`config.mk`:
```
export PLATFORM = ihp-sg13g2
export DESIGN_NAME = fetch_redirect_ctrl_flat
export DESIGN_NICKNAME = d
export VERILOG_FILES = /design/src/rtl/fetch_redirect_ctrl_if.sv /design/src/rtl/fetch_redirect_ctrl.sv /design/src/flat_wrapper.sv
export SDC_FILE = /design/constraint.sdc
export NUM_CORES = 1
export LEC_CHECK = 0
export BUFFER_PORTS_ARGS = -buffer_cell sg13g2_buf_2
export CAP_MARGIN = 20
export CORE_UTILIZATION = 47
export DETAILED_ROUTE_END_ITERATION = 16
export PLACE_DENSITY = 0.77
export SLEW_MARGIN = 20
export SYNTH_ARGS = -nofsm -noshare
export SYNTH_HDL_FRONTEND = slang
export SYNTH_SLANG_ARGS = --single-unit
```
`constraint.sdc`:
```
create_clock -name CLK -period 1.2 [get_ports CLK]
set_clock_uncertainty 0.2 [all_clocks]
set_input_delay 0.12 -clock CLK [delete_from_list [all_inputs] [get_ports CLK]]
set_output_delay 0.12 -clock CLK [all_outputs]
set_load 0.05 [all_outputs]
```
`src/rtl/fetch_redirect_ctrl_if.sv`:
```
// Redirect request/ack and fetch-control signals between the pipeline and fetch_redirect_ctrl.
// FETCH_CTRL_PERF_EN adds the stall_cycles performance counter output.
interface fetch_redirect_ctrl_if;
  logic        ex_redirect_req;
  logic [31:0] ex_redirect_addr;
  logic        br_redirect_req;
  logic [31:0] br_redirect_addr;
  logic        q_full;
  logic        halt_req;
  logic        ex_ack;
  logic        br_ack;
  logic        taken_branch1;
  logic [31:0] nextInstruction_address;
  logic        no_new_fetch;
  logic        FREEZE;
  logic        fetchNull2;
  logic        flush_IFID;
`ifdef FETCH_CTRL_PERF_EN
  logic [31:0] stall_cycles;

  modport master (
    output ex_redirect_req, ex_redirect_addr, br_redirect_req, br_redirect_addr, q_full,
           halt_req,
    input  ex_ack, br_ack, taken_branch1, nextInstruction_address, no_new_fetch, FREEZE,
           fetchNull2, flush_IFID, stall_cycles
  );

  modport slave (
    input  ex_redirect_req, ex_redirect_addr, br_redirect_req, br_redirect_addr, q_full,
           halt_req,
    output ex_ack, br_ack, taken_branch1, nextInstruction_address, no_new_fetch, FREEZE,
           fetchNull2, flush_IFID, stall_cycles
  );
`else
  modport master (
    output ex_redirect_req, ex_redirect_addr, br_redirect_req, br_redirect_addr, q_full,
           halt_req,
    input  ex_ack, br_ack, taken_branch1, nextInstruction_address, no_new_fetch, FREEZE,
           fetchNull2, flush_IFID
  );

  modport slave (
    input  ex_redirect_req, ex_redirect_addr, br_redirect_req, br_redirect_addr, q_full,
           halt_req,
    output ex_ack, br_ack, taken_branch1, nextInstruction_address, no_new_fetch, FREEZE,
           fetchNull2, flush_IFID
  );
`endif
endinterface

```
`src/rtl/fetch_redirect_ctrl.sv`:
```
// Fetch redirect controller: arbitrates exception/branch redirects, squashes fetch, handles halt.
// Define FETCH_CTRL_PERF_EN to add the saturating stall_cycles counter.
module fetch_redirect_ctrl #(
  parameter int unsigned SQUASH_CYCLES = 2
) (
  input  logic                  CLK,
  input  logic                  RESET,
  fetch_redirect_ctrl_if.slave  fr_io
);

  localparam logic [2:0] SquashLoad = 3'(SQUASH_CYCLES);

  typedef enum logic [1:0] {StRun, StHold, StSquash, StHalt} state_e;

  state_e      state_q, state_d;
  logic [31:0] pend_addr_q, pend_addr_d;
  logic [31:0] nia_q, nia_d;
  logic [2:0]  cnt_q, cnt_d;
  logic        taken_q, taken_d;
  logic        flush_q, flush_d;
  logic        ex_ack_q, ex_ack_d;
  logic        br_ack_q, br_ack_d;
  logic        freeze_q, freeze_d;
  logic        fnull_q, fnull_d;
  logic        blocked;

  assign blocked = fr_io.q_full | freeze_q;

  always_comb begin
    state_d     = state_q;
    pend_addr_d = pend_addr_q;
    nia_d       = nia_q;
    cnt_d       = cnt_q;
    taken_d     = 1'b0;
    flush_d     = 1'b0;
    ex_ack_d    = 1'b0;
    br_ack_d    = 1'b0;
    freeze_d    = freeze_q;
    fnull_d     = fnull_q;

    unique case (state_q)
      StRun: begin
        if (fr_io.ex_redirect_req) begin
          pend_addr_d = fr_io.ex_redirect_addr;
          ex_ack_d    = 1'b1;
          state_d     = StHold;
        end else if (fr_io.br_redirect_req) begin
          pend_addr_d = fr_io.br_redirect_addr;
          br_ack_d    = 1'b1;
          state_d     = StHold;
        end else if (fr_io.halt_req) begin
          freeze_d = 1'b1;
          state_d  = StHalt;
        end
      end
      StHold: begin
        // While ex_ack is visible the requester has not yet seen it; don't re-accept.
        if (fr_io.ex_redirect_req && !ex_ack_q) begin
          pend_addr_d = fr_io.ex_redirect_addr;
          ex_ack_d    = 1'b1;
        end else if (!blocked) begin
          taken_d = 1'b1;
          flush_d = 1'b1;
          nia_d   = pend_addr_q;
          cnt_d   = SquashLoad;
          fnull_d = 1'b1;
          state_d = StSquash;
        end
      end
      StSquash: begin
        if (fr_io.ex_redirect_req) begin
          pend_addr_d = fr_io.ex_redirect_addr;
          ex_ack_d    = 1'b1;
          fnull_d     = 1'b0;
          cnt_d       = 3'd0;
          state_d     = StHold;
        end else if (!blocked) begin
          if (cnt_q <= 3'd1) begin
            fnull_d = 1'b0;
            cnt_d   = 3'd0;
            state_d = StRun;
          end else begin
            cnt_d = cnt_q - 3'd1;
          end
        end
      end
      StHalt: begin
        if (!fr_io.halt_req) begin
          freeze_d = 1'b0;
          state_d  = StRun;
        end
      end
      default: state_d = StRun;
    endcase
  end

  always_ff @(posedge CLK or negedge RESET) begin
    if (!RESET) begin
      state_q     <= StRun;
      pend_addr_q <= 32'h0;
      nia_q       <= 32'h0;
      cnt_q       <= 3'd0;
      taken_q     <= 1'b0;
      flush_q     <= 1'b0;
      ex_ack_q    <= 1'b0;
      br_ack_q    <= 1'b0;
      freeze_q    <= 1'b0;
      fnull_q     <= 1'b0;
    end else begin
      state_q     <= state_d;
      pend_addr_q <= pend_addr_d;
      nia_q       <= nia_d;
      cnt_q       <= cnt_d;
      taken_q     <= taken_d;
      flush_q     <= flush_d;
      ex_ack_q    <= ex_ack_d;
      br_ack_q    <= br_ack_d;
      freeze_q    <= freeze_d;
      fnull_q     <= fnull_d;
    end
  end

  assign fr_io.ex_ack                  = ex_ack_q;
  assign fr_io.br_ack                  = br_ack_q;
  assign fr_io.taken_branch1           = taken_q;
  assign fr_io.nextInstruction_address = nia_q;
  assign fr_io.no_new_fetch            = fr_io.q_full;
  assign fr_io.FREEZE                  = freeze_q;
  assign fr_io.fetchNull2              = fnull_q;
  assign fr_io.flush_IFID              = flush_q;

`ifdef FETCH_CTRL_PERF_EN
  logic [31:0] stall_q;

  always_ff @(posedge CLK or negedge RESET) begin
    if (!RESET) begin
      stall_q <= 32'h0;
    end else if ((fr_io.q_full | freeze_q | fnull_q) && (stall_q != 32'hFFFF_FFFF)) begin
      stall_q <= stall_q + 32'd1;
    end
  end

  assign fr_io.stall_cycles = stall_q;
`endif

endmodule

```
`src/flat_wrapper.sv`:
```
// flat-port wrapper written by rule: the top's interface ports become plain ports
module fetch_redirect_ctrl_flat 
#(
  parameter int unsigned SQUASH_CYCLES = 2
)
  (CLK, RESET, fr_io_ex_redirect_req, fr_io_ex_redirect_addr, fr_io_br_redirect_req, fr_io_br_redirect_addr, fr_io_q_full, fr_io_halt_req, fr_io_ex_ack, fr_io_br_ack, fr_io_taken_branch1, fr_io_nextInstruction_address, fr_io_no_new_fetch, fr_io_FREEZE, fr_io_fetchNull2, fr_io_flush_IFID);
  fetch_redirect_ctrl_if fr_io_i ();
  input  logic CLK;
  input  logic RESET;
  input wire logic [$bits(fr_io_i.ex_redirect_req)-1:0] fr_io_ex_redirect_req;
  input wire logic [$bits(fr_io_i.ex_redirect_addr)-1:0] fr_io_ex_redirect_addr;
  input wire logic [$bits(fr_io_i.br_redirect_req)-1:0] fr_io_br_redirect_req;
  input wire logic [$bits(fr_io_i.br_redirect_addr)-1:0] fr_io_br_redirect_addr;
  input wire logic [$bits(fr_io_i.q_full)-1:0] fr_io_q_full;
  input wire logic [$bits(fr_io_i.halt_req)-1:0] fr_io_halt_req;
  output wire logic [$bits(fr_io_i.ex_ack)-1:0] fr_io_ex_ack;
  output wire logic [$bits(fr_io_i.br_ack)-1:0] fr_io_br_ack;
  output wire logic [$bits(fr_io_i.taken_branch1)-1:0] fr_io_taken_branch1;
  output wire logic [$bits(fr_io_i.nextInstruction_address)-1:0] fr_io_nextInstruction_address;
  output wire logic [$bits(fr_io_i.no_new_fetch)-1:0] fr_io_no_new_fetch;
  output wire logic [$bits(fr_io_i.FREEZE)-1:0] fr_io_FREEZE;
  output wire logic [$bits(fr_io_i.fetchNull2)-1:0] fr_io_fetchNull2;
  output wire logic [$bits(fr_io_i.flush_IFID)-1:0] fr_io_flush_IFID;
  assign fr_io_i.ex_redirect_req = fr_io_ex_redirect_req;
  assign fr_io_i.ex_redirect_addr = fr_io_ex_redirect_addr;
  assign fr_io_i.br_redirect_req = fr_io_br_redirect_req;
  assign fr_io_i.br_redirect_addr = fr_io_br_redirect_addr;
  assign fr_io_i.q_full = fr_io_q_full;
  assign fr_io_i.halt_req = fr_io_halt_req;
  assign fr_io_ex_ack = fr_io_i.ex_ack;
  assign fr_io_br_ack = fr_io_i.br_ack;
  assign fr_io_taken_branch1 = fr_io_i.taken_branch1;
  assign fr_io_nextInstruction_address = fr_io_i.nextInstruction_address;
  assign fr_io_no_new_fetch = fr_io_i.no_new_fetch;
  assign fr_io_FREEZE = fr_io_i.FREEZE;
  assign fr_io_fetchNull2 = fr_io_i.fetchNull2;
  assign fr_io_flush_IFID = fr_io_i.flush_IFID;
  fetch_redirect_ctrl #(.SQUASH_CYCLES(SQUASH_CYCLES)) u_core (.CLK(CLK), .RESET(RESET), .fr_io(fr_io_i));
endmodule
```
==> results of run 1 <==
## power by group
part           internal [mW]  switching (mW)  total (mW)
registers               4.96           0.433        5.39
logic                   2.20            1.93        4.13
clock network           1.10           0.699        1.80
total                   8.26            3.07        11.3
## what timing repair did
action | CTS | global route
setup buffers | 6 | 3
hold buffers | 68 | 2
pin swaps | 2 | 1
hold endpoints to repair | 44 | 1
resized for setup | 13 | 19
endpoints found under the setup margin | 56 | 66
## path summary, 6_finish.rpt
path,startpoint,depth (start not counted),end,slack [ps]
worst min-delay path,fr_io_ex_redirect_req,5,u_core.cnt_q[1],20
min in group asynchronous,RESET,2,u_core.fr_io.nextInstruction_address[12],200
worst max-delay path,u_core.state_q[0],6,u_core.pend_addr_q[24],-70
worst max register to register,u_core.state_q[0],6,u_core.pend_addr_q[24],-70
max in group asynchronous,RESET,4,u_core.fr_io.nextInstruction_address[30],270
worst min register to register,u_core.cnt_q[2],2,u_core.cnt_q[2],90
## cell families after synthesis
group	share of synthesized area, %
simple gates	4.89
flops	60.0
mux	29.2
buf+inv	3.39
compound gates	2.58
## sequential cells by signal, indices dropped and copies added (netlist names)
name,count
u_core.pend_addr_q,32
u_core.state_q,2
u_core.fr_io.taken_branch1,1
u_core.fr_io.ex_ack,1
u_core.fr_io.FREEZE,1
u_core.fr_io.br_ack,1
u_core.fr_io.nextInstruction_address,32
u_core.cnt_q,3
u_core.fr_io.fetchNull2,1
## metrics by stage
stage | area (µm²) | util, % | hold slack (ps) | setup TNS [ps] | setup slack [ps]
2_1_floorplan | 6050 | - | 17.0 | -2210 | -73.6
3_3_place_gp | 7410 | 59.9 | 70.9 | -1400 | -60.4
3_5_place_dp | 7410 | 59.9 | 83.3 | -2520 | -104
4_1_cts | 9180 | 74.2 | -143 | -1500 | -62.8
5_1_grt | 9440 | 76.3 | 21.9 | -5540 | -132
6_report | 9440 | 76.3 | 24.0 | -1490 | -70.3
## cell usage after synthesis
master           number
sg13g2_mux2_1        95
sg13g2_nor2_1         6
sg13g2_nor3_1         4
sg13g2_a21oi_1        6
sg13g2_nand3_1        4
sg13g2_buf_2          8
sg13g2_nor3_2         1
sg13g2_nand4_1        1
sg13g2_buf_4          1
sg13g2_dfrbpq_1      74
sg13g2_or2_1          1
sg13g2_nor2b_1        2
sg13g2_mux2_2         2
sg13g2_nor4_1         1
sg13g2_a22oi_1        1
sg13g2_buf_8          3
sg13g2_and2_1         4
sg13g2_nand2b_1       1
sg13g2_nor2b_2        2
sg13g2_and4_1         1
sg13g2_inv_1          6
sg13g2_o21ai_1       10
sg13g2_nand2_1        4
sg13g2_buf_1          2
## final cells by class
class	count	share of cell area (%)
clock buffers	26	4.84
clock inverters	6	0.346
inverters	6	0.346
multi-input cells	146	23.6
flip-flops and latches	74	38.5
repair buffers	229	32.4
## worst reg2reg max path, stage delays in order (launching register included)
cell and delay (ps):
sg13g2_dfrbpq_2 190, sg13g2_nor2b_2 90, sg13g2_nor3_2 140, sg13g2_buf_4 150, sg13g2_buf_1 100, sg13g2_mux2_1 170, sg13g2_mux2_1 110
## per-layer routing
layer / GRT usage (%) / part of all wire [%]
Metal5: 0 / 0.13
Metal4: 0.168 / 1.7
Metal3: 12.5 / 41
Metal2: 22.5 / 57
==> flow_summary.rst, run 1 <==
.. list-table::
   :header-rows: 1

   * - Metric
     - Value
   * - Result of the run
     - finished, violations left
   * - Violations in the final reports
     - max-fanout violations, negative setup slack
   * - Worst max-slew margin expressed relative to the limit
     - 90.9%
   * - Growth of design area from synthesis to finish
     - 56.1%
   * - GRT overflow
     - 0
   * - Netlist cell types
     - 24
   * - Average wire per cell in the routed design
     - 27.9 µm
   * - Metal4 WL post-DR
     - 226 µm
   * - Area of the multi-input gates
     - 2230 µm²
   * - DP Wirelength
     - 8.80 mm
   * - Slew @ Worst Pin
     - 228 ps
   * - Total die area
     - between 20,000 and 25,000 µm²
   * - TritonCTS clock tree
     - done
   * - Cell Pwr Density
     - approximately 1200 nW/µm²
   * - Storage cell area
     - roughly 3600 µm²
   * - Via-per-instance ratio
     - 5.46
   * - Via count of the routed design
     - 2,660
   * - Arrival time of the worst setup path
     - 1290 ps
   * - Ordered list of cells on the worst path
     - nor2b_2 -> nor3_2 -> buf_4 -> buf_1 -> mux2_1 -> mux2_1
   * - Lkg Pwr
     - 290 nW
   * - Routability Congestion
     - roughly 0.53
   * - Most common cell on crit path
     - sg13g2_mux2_1
   * - Metal2 wire length
     - between 7 and 8 mm
   * - CP Data Required Time
     - roughly 1200 ps
   * - Netlist area before placement
     - 6050 µm²
   * - Number of setup violations in the final report
     - 54
   * - Highest fanout seen on the critical path
     - 4
   * - Critical Setup Path Class
     - reg2reg
   * - Bufs and invs on worst path
     - 2
   * - Post-detailed-route count of antenna-violating nets
     - 0
   * - Overall fraction of global-route tracks in use
     - 8.51%
   * - Net Count, Synth
     - 310
   * - Number of cells produced by synthesis
     - 240
   * - Area contributors post-synth
     - sg13g2_dfrbpq_1, sg13g2_mux2_1, sg13g2_o21ai_1, sg13g2_buf_2, sg13g2_buf_8
   * - Kind of launch point of the worst setup path
     - flop
   * - Width of the chip
     - 148 µm
   * - Peak supply drop
     - 0.0279 V
   * - Effective utilization at floorplan
     - 48.9%
   * - Number of buffers created by CTS
     - 17
   * - Cell taking the most area after synthesis
     - sg13g2_dfrbpq_1
   * - Peak clock frequency supported by timing
     - 0.787 GHz
   * - CTS H-Tree Depth
     - 4
   * - Worst skew pair latency
     - 340 ps
   * - Number of global-route vias before repair
     - between 2,000 and 3,000
   * - Routed wire length on Metal3
     - between 5 and 6 mm
   * - CTS sink count
     - 74
   * - Number of standard cells in the layout, taps in and fillers out
     - 487
   * - Number of inserted filler cells in the final layout
     - 462
   * - First-pass iteration count of the detailed router
     - 4
   * - Yosys synthesis warning count
     - 1
   * - Number of flip-flops and latches in the synthesized netlist
     - 74
   * - Pins Over Slew Limit
     - 0
   * - Final period utilization
     - 106%
   * - IO Port Bufs
     - about 110
   * - Max-fanout violation count
     - 1
   * - Synth top area share
     - 60.0%
   * - Remaining routing DRC violations
     - 0
   * - Cell row count
     - 29
   * - Slack of the critical path
     - -70.3 ps
   * - Longest Clk Path Bufs
     - 2
   * - Slowest library cell on the worst path
     - sg13g2_dfrbpq_2
   * - Root cell of the clock tree
     - sg13g2_buf_4
   * - Commonest cells after routing, fill and taps aside
     - sg13g2_buf_2, sg13g2_mux2_1, sg13g2_dlygate4sd3_1, sg13g2_dfrbpq_1, sg13g2_buf_8
   * - Reg clk slew, reported paths
     - 30 ps
   * - Placed cells
     - approximately 380
   * - Chip Height
     - 148 µm
   * - Total power consumption of the routed design
     - 11.3 mW
   * - Crit end category
     - flop
   * - Time the final worst path needs with I/O delays and setup
     - 1270 ps
   * - Post-synthesis sequential area ratio
     - 60.0%
   * - Hold violation count in the final report
     - 0
   * - First-pass GRT wire length
     - between 20 and 25 mm
   * - Max-Cap Viols
     - 0
   * - Worst Hold Class
     - in2reg
   * - Syn_area_per_cell
     - 25.2 µm²
   * - Max incr delay on CP
     - between 150 and 200 ps
   * - Number of nets in the layout
     - 544
   * - Total wirelength of the detailed-routed design
     - 13.6 mm
   * - Delay-heaviest family, CP
     - multiplexers
   * - Pin count of the biggest net entering global routing
     - 17
   * - Initial DRC Count
     - 141
   * - Most common cell after layout, fill and taps aside
     - sg13g2_buf_2
   * - Ant diodes
     - 0
   * - Number of top-level pins
     - 109
   * - Core area
     - 12,400 µm²
   * - Proportion of layout cells with a drive suffix above 1
     - a little over a third
   * - Initial antenna violation count
     - 0
   * - Well tap count
     - 0
   * - Unrepaired setup endpoints after global routing
     - yes
Note: power is estimated with default switching activity, not from simulation.
==> run 2: changes to the inputs <==
--- a/config.mk
+++ b/config.mk
@@ -7,6 +7,7 @@
 export LEC_CHECK = 0
 export BUFFER_PORTS_ARGS = -buffer_cell sg13g2_buf_2
 export CAP_MARGIN = 20
+export CORE_ASPECT_RATIO = 2
 export CORE_UTILIZATION = 47
 export DETAILED_ROUTE_END_ITERATION = 16
 export PLACE_DENSITY = 0.77
==> run 2 against run 1 <==
Net effect:
- the run still ends with max-fanout violations, negative setup slack unresolved
- sequential share of layout area decreased by 1.2 points
- core utilization is 0.73 points higher
- die area up 2.2%
- clock-buffer cell count stayed put
- critical path depth is 1 higher
- non-clock buffer count is 4 higher
- via count up 2.5%
- combinational power about the same
- largest cell class unchanged
- critical path type is now in2reg
- wire length is 5.0% higher
- clock power grew 62%
==> flow_summary.rst, run 2 (synthesis results as in run 1) <==
.. list-table::
   :header-rows: 1

   * - Metric
     - Value
   * - Worst slack on hold paths
     - 9.54 ps
   * - Critical Setup Path Class
     - in2reg
   * - Remaining routing DRC violations
     - 0
   * - Effective utilization at floorplan
     - 47.8%
   * - Arrival time of the worst setup path
     - 1230 ps
   * - Crit end category
     - flop
   * - Max-Cap Viols
     - 0
   * - Worst Hold Class
     - in2reg
   * - CTS sink count
     - 74
   * - DP Wirelength
     - around 9.4 mm
   * - Post-layout util
     - between 70% and 80%
   * - Well tap count
     - 0
   * - Slack of the critical path
     - -66.4 ps
   * - Kind of launch point of the worst setup path
     - input pin
   * - Time the final worst path needs with I/O delays and setup
     - 1270 ps
   * - Number of top-level pins
     - 109
   * - Internal Power
     - 9.19 mW
   * - Overall fraction of global-route tracks in use
     - 8.78%
   * - Number of global-route vias before repair
     - 2,847
   * - First-pass iteration count of the detailed router
     - 4
   * - Hold violation count in the final report
     - 0
   * - Storage cell area
     - approximately 3600 µm²
   * - Number of buffers created by CTS
     - 17
   * - Worst max-slew margin expressed relative to the limit
     - 90.1%
   * - Total wirelength of the detailed-routed design
     - approximately 14 mm
   * - Most common cell after layout, fill and taps aside
     - sg13g2_buf_2
   * - Worst skew pair latency
     - 290 ps
   * - Post-detailed-route count of antenna-violating nets
     - 0
   * - Root cell of the clock tree
     - sg13g2_buf_8
   * - Number of standard cells in the layout, taps in and fillers out
     - 491
   * - Via count of the routed design
     - roughly 2,700
   * - Gate power share
     - 33.1%
   * - Cell row count
     - 42
   * - Placed cells
     - between 300 and 400
   * - Growth of design area from synthesis to finish
     - 61.3%
   * - Longest Clk Path Bufs
     - 2
   * - Final period utilization
     - 106%
   * - Number of nets in the layout
     - approximately 550
   * - Total power consumption of the routed design
     - approximately 12 mW
   * - Initial antenna violation count
     - 0
   * - Metal4 WL post-DR
     - 545 µm
   * - Peak supply drop
     - 0.0222 V
   * - Net switching share of the total power
     - 26.2%
   * - Violations in the final reports
     - max-fanout violations, negative setup slack
   * - Ant diodes
     - 0
   * - Slew @ Worst Pin
     - 249 ps
   * - First-pass GRT wire length
     - 21.2 mm
   * - Result of the run
     - finished, violations left
   * - GRT overflow
     - 0
   * - Pins Over Slew Limit
     - 0
   * - Number of setup violations in the final report
     - 65
   * - Routability Congestion
     - roughly 0.54
   * - Unrepaired setup endpoints after global routing
     - yes
   * - Power share of the sequential group
     - 43.5%
   * - Total die area
     - 22,500 µm²
   * - Cell Pwr Density
     - 1280 nW/µm²
   * - Chip Height
     - 195 µm
   * - Lkg Pwr
     - 302 nW
   * - IO Port Bufs
     - 108
   * - Width of the chip
     - 115 µm
   * - Average wire per cell in the routed design
     - 29.1 µm
   * - Number of inserted filler cells in the final layout
     - roughly 440
   * - Via-per-instance ratio
     - 5.55
   * - Clk network pwr share
     - 23.4%
   * - Switching power total
     - between 3 and 4 mW
   * - Proportion of layout cells with a drive suffix above 1
     - 34.8%
   * - CP Data Required Time
     - between 1000 and 1500 ps
   * - Core area
     - 12,700 µm²
   * - Pin count of the biggest net entering global routing
     - 17
   * - Metal2 wire length
     - 9.16 mm
   * - Max-fanout violation count
     - 1
   * - Initial DRC Count
     - 172
   * - Commonest cells after routing, fill and taps aside
     - sg13g2_buf_2, sg13g2_mux2_1, sg13g2_dlygate4sd3_1, sg13g2_dfrbpq_1, sg13g2_buf_1
   * - Peak clock frequency supported by timing
     - 0.790 GHz
   * - CTS H-Tree Depth
     - 4
   * - Area of the multi-input gates
     - 2230 µm²
   * - Post-placement setup slack
     - -97.5 ps
   * - Reg clk slew, reported paths
     - 30 ps
   * - Highest fanout seen on the critical path
     - 6
   * - TritonCTS clock tree
     - done
   * - Routed wire length on Metal3
     - between 4 and 5 mm
-- run 2: cell types whose count changed in the layout (fill, tap and decap cells not counted) --
cell / before / now
sg13g2_inv_1: 12 / 11
sg13g2_inv_2: 0 / 1
sg13g2_a21oi_2: 0 / 1
sg13g2_buf_8: 35 / 16
sg13g2_buf_4: 3 / 4
sg13g2_buf_2: 114 / 117
sg13g2_buf_16: 6 / 21
sg13g2_buf_1: 27 / 31
sg13g2_a21oi_1: 6 / 5
-- run 2: area by class of cell --
type,count,share of cell area (%)
multi-input cells,146,22.9
clock inverters,6,0.335
inverters,6,0.354
flip-flops and latches,74,37.3
clock buffers,26,8.36
repair buffers,233,30.8
-- run 2: per-layer routing --
metal	vias up	track usage [%]	part of all wire (%)
Metal2	1240	26.5	64
Metal5	-	0	0.049
Metal1	1412	-	-
Metal4	2	0.340	3.8
Metal3	72	9.73	32
-- run 2: repair_timing --
item                                    in CTS  in global routing
pin swaps                                    1                  2
hold buffers                                67                  4
resized for setup                           12                 17
setup buffers                                6                  8
endpoints found under the setup margin      57                 69
hold endpoints to repair                    42                  2
-- run 2: per-stage QoR --
stage                     instance area [µm²]  setup TNS (ps)
after global routing                     9750           -6790
after global placement                   7400           -1340
after CTS                                9500           -1130
after detailed placement                 7400           -2340
after floorplan                          6050           -2210
final                                    9750           -2770
-- run 2: worst paths after layout --
path	slack (ps)	start	cells after the start	endpoint
worst max-delay path	-70	fr_io_ex_redirect_req	7	u_core.pend_addr_q[25]
worst min-delay path	10	fr_io_br_redirect_req	5	u_core.state_q[1]
worst max register to register	-60	u_core.state_q[0]	6	u_core.fr_io.nextInstruction_address[10]
worst min register to register	100	u_core.state_q[0]	1	u_core.fr_io.br_ack
max in group asynchronous	190	RESET	4	u_core.fr_io.nextInstruction_address[13]
min in group asynchronous	250	RESET	2	u_core.fr_io.nextInstruction_address[8]
-- run 2: power by group through the flow --
stage	registers, mW	clock network, mW	logic (mW)
2_1_floorplan	6.21	0	1.66
3_3_place_gp	5.40	0	3.59
3_5_place_dp	5.44	0	3.65
4_1_cts	5.41	2.95	3.94
5_1_grt	5.52	3.04	4.35
6_report	5.42	2.91	4.12
-- run 2: critical path: stages --
cell                  delay, ps
sg13g2_buf_2                 80
sg13g2_dlygate4sd3_1        420
sg13g2_and2_1               110
sg13g2_nor2_2               120
sg13g2_buf_8                120
sg13g2_buf_1                100
sg13g2_mux2_1               160
==> run 3: changes to the inputs <==
--- a/config.mk
+++ b/config.mk
@@ -10,6 +10,7 @@
 export CORE_ASPECT_RATIO = 2
 export CORE_UTILIZATION = 47
 export DETAILED_ROUTE_END_ITERATION = 16
+export HOLD_SLACK_MARGIN = 0.12
 export PLACE_DENSITY = 0.77
 export SLEW_MARGIN = 20
 export SYNTH_ARGS = -nofsm -noshare
==> run 3 against run 2 <==
Net effect:
- the run still ends with max-fanout violations, negative setup slack unresolved
- via count rose by 3.9%
- critical path type is now reg2reg
- sequential power is essentially flat
- die area unchanged
- maximum frequency is 1.0% lower
- critical path depth decreased by 1
- cell count is 4.5% higher
==> flow_summary.rst, run 3 (synthesis results as in run 1) <==
.. list-table::
   :header-rows: 1

   * - Metric
     - Value
   * - Result of the run
     - finished, violations left
   * - Violations in the final reports
     - max-fanout violations, negative setup slack
   * - Number of setup violations in the final report
     - 64
   * - Initial antenna violation count
     - 0
   * - Total die area
     - 22,500 µm²
   * - Max-Cap Viols
     - 0
   * - Max incr delay on CP
     - 200 ps
   * - Cell Pwr Density
     - 1280 nW/µm²
   * - Kind of launch point of the worst setup path
     - flop
   * - Cell row count
     - 42
   * - Switching power total
     - 3.32 mW
   * - Worst Hold Class
     - in2reg
   * - Summed negative setup slack over all endpoints
     - -2620 ps
   * - Number of inserted filler cells in the final layout
     - approximately 430
   * - Gate power share
     - 35.2%
   * - Clk network pwr share
     - between 20% and 30%
   * - Worst slack on hold paths
     - 114 ps
   * - Bufs and invs on worst path
     - 2
   * - Well tap count
     - 0
   * - Number of nets in the layout
     - 570
   * - CP Data Required Time
     - between 1000 and 1500 ps
   * - Time the final worst path needs with I/O delays and setup
     - 1280 ps
   * - Effective utilization at floorplan
     - between 40% and 50%
   * - Core area
     - 12,700 µm²
   * - Lkg Pwr
     - 287 nW
   * - Final period utilization
     - 107%
   * - Most common cell after layout, fill and taps aside
     - sg13g2_buf_2
   * - Ant diodes
     - 0
   * - First-pass iteration count of the detailed router
     - 4
   * - Width of the chip
     - 115 µm
   * - Number of global-route vias before repair
     - 2,947
   * - DP Wirelength
     - 9.39 mm
   * - CTS H-Tree Depth
     - 4
   * - Delay-heaviest family, CP
     - multiplexers
   * - Peak clock frequency supported by timing
     - roughly 0.78 GHz
   * - Crit end category
     - flop
   * - Average wire per cell in the routed design
     - 28.5 µm
   * - Overall fraction of global-route tracks in use
     - under 10%
   * - Internal Power
     - 9.51 mW
   * - Hold violation count in the final report
     - 0
   * - Number of standard cells in the layout, taps in and fillers out
     - 513
   * - Worst skew pair latency
     - around 290 ps
   * - Pin count of the biggest net entering global routing
     - 17
   * - Net switching share of the total power
     - around 26%
   * - Worst max-slew margin expressed relative to the limit
     - roughly 90%
   * - Post-layout util
     - 79.3%
   * - Unrepaired setup endpoints after global routing
     - yes
   * - Total wirelength of the detailed-routed design
     - 14.6 mm
   * - Longest Clk Path Bufs
     - 2
   * - Slowest library cell on the worst path
     - sg13g2_dfrbpq_2
   * - First-pass GRT wire length
     - 21.7 mm
   * - Growth of design area from synthesis to finish
     - 65.9%
   * - TritonCTS clock tree
     - done
   * - IO Port Bufs
     - 108
   * - Max-fanout violation count
     - 1
   * - Most common cell on crit path
     - sg13g2_mux2_1
   * - Via count of the routed design
     - around 2,800
   * - Routability Congestion
     - 0.542
   * - Commonest cells after routing, fill and taps aside
     - sg13g2_buf_2, sg13g2_mux2_1, sg13g2_dlygate4sd3_1
   * - Via-per-instance ratio
     - between 5 and 6
   * - GRT overflow
     - 0
   * - CTS sink count
     - 74
   * - Power share of the sequential group
     - 42.0%
   * - Reg clk slew, reported paths
     - around 30 ps
   * - Slew @ Worst Pin
     - 232 ps
   * - Arrival time of the worst setup path
     - 1240 ps
   * - Total power consumption of the routed design
     - 12.8 mW
   * - Placed cells
     - 375
   * - Critical Setup Path Class
     - reg2reg
   * - Number of buffers created by CTS
     - 17
   * - Highest fanout seen on the critical path
     - 8
   * - Post-detailed-route count of antenna-violating nets
     - 0
   * - Pins Over Slew Limit
     - 0
   * - Ordered list of cells on the worst path
     - nor2b_2 -> nor3_2 -> buf_8 -> buf_16 -> mux2_1 -> mux2_1
   * - Proportion of layout cells with a drive suffix above 1
     - 33.1%
   * - Number of top-level pins
     - 109
   * - Chip Height
     - 195 µm
   * - Initial DRC Count
     - 136
   * - Remaining routing DRC violations
     - 0
   * - Peak supply drop
     - roughly 0.017 V
   * - Slack of the critical path
     - -79.3 ps
   * - Root cell of the clock tree
     - sg13g2_buf_8
## run 3: changes by cell type in the layout (fill, tap and decap cells not counted), sizes merged
cell	change
dlygate4sd2	+1
dlygate4sd3	+21
## run 3: worst min-delay path: cells and delay by family
| family | cells | cell delay [ps] |
|---|---|---|
| buf+inv | 2 | 180 |
| mux | 2 | 190 |
| simple gates | 1 | 50 |
## run 3: power by group through the flow
stage / logic, mW / clock network, mW / registers, mW
floorplan: 1.66 / 0 / 6.21
global placement: 3.59 / 0 / 5.40
detailed placement: 3.65 / 0 / 5.44
CTS: 4.35 / 2.95 / 5.39
global route: 4.76 / 3.05 / 5.51
finish: 4.52 / 2.91 / 5.39
## run 3: timing repair
item                       in CTS  in global routing
pin swaps                       1                  5
setup buffers                   6                  8
gates resized for setup        12                 10
setup endpoints to repair      57                 71
hold endpoints to repair       75                  2
hold buffers                   90                  3
## run 3: path summary, 6_finish.rpt
path / cells past startpoint / slack, ps / end / from
setup / recovery: 6 / -80 / u_core.pend_addr_q[6] / u_core.state_q[1]
hold / removal: 5 / 110 / u_core.pend_addr_q[29] / fr_io_ex_redirect_req
setup reg to reg: 6 / -80 / u_core.pend_addr_q[6] / u_core.state_q[1]
hold reg to reg: 1 / 120 / u_core.fr_io.nextInstruction_address[5] / u_core.fr_io.nextInstruction_address[5]
max in group asynchronous: 4 / 190 / u_core.fr_io.nextInstruction_address[13] / RESET
min in group asynchronous: 2 / 250 / u_core.fr_io.nextInstruction_address[6] / RESET
## run 3: area by class of cell
| class | count | area (µm²) | share of cell area [%] |
|---|---|---|---|
| clock inverters | 6 | 32.7 | 0.326 |
| clock buffers | 26 | 815 | 8.12 |
| multi-input cells | 146 | 2240 | 22.3 |
| flip-flops and latches | 74 | 3630 | 36.2 |
| repair buffers | 255 | 3280 | 32.7 |
| inverters | 6 | 32.7 | 0.326 |
## run 3: metal layers
metal	vias up	wire length, µm	global-route usage, %
Metal1	1456	-	-
Metal2	1309	9340	26.8
Metal3	66	4760	10.1
Metal4	0	517	0.380
Metal5	-	0	0
## run 3: through the flow
step	instance area [µm²]	setup WS, ps
2_1_floorplan	6050	-73.6
3_3_place_gp	7400	-56.4
3_5_place_dp	7400	-97.5
4_1_cts	9870	-59.2
5_1_grt	10000	-127
6_report	10000	-79.3
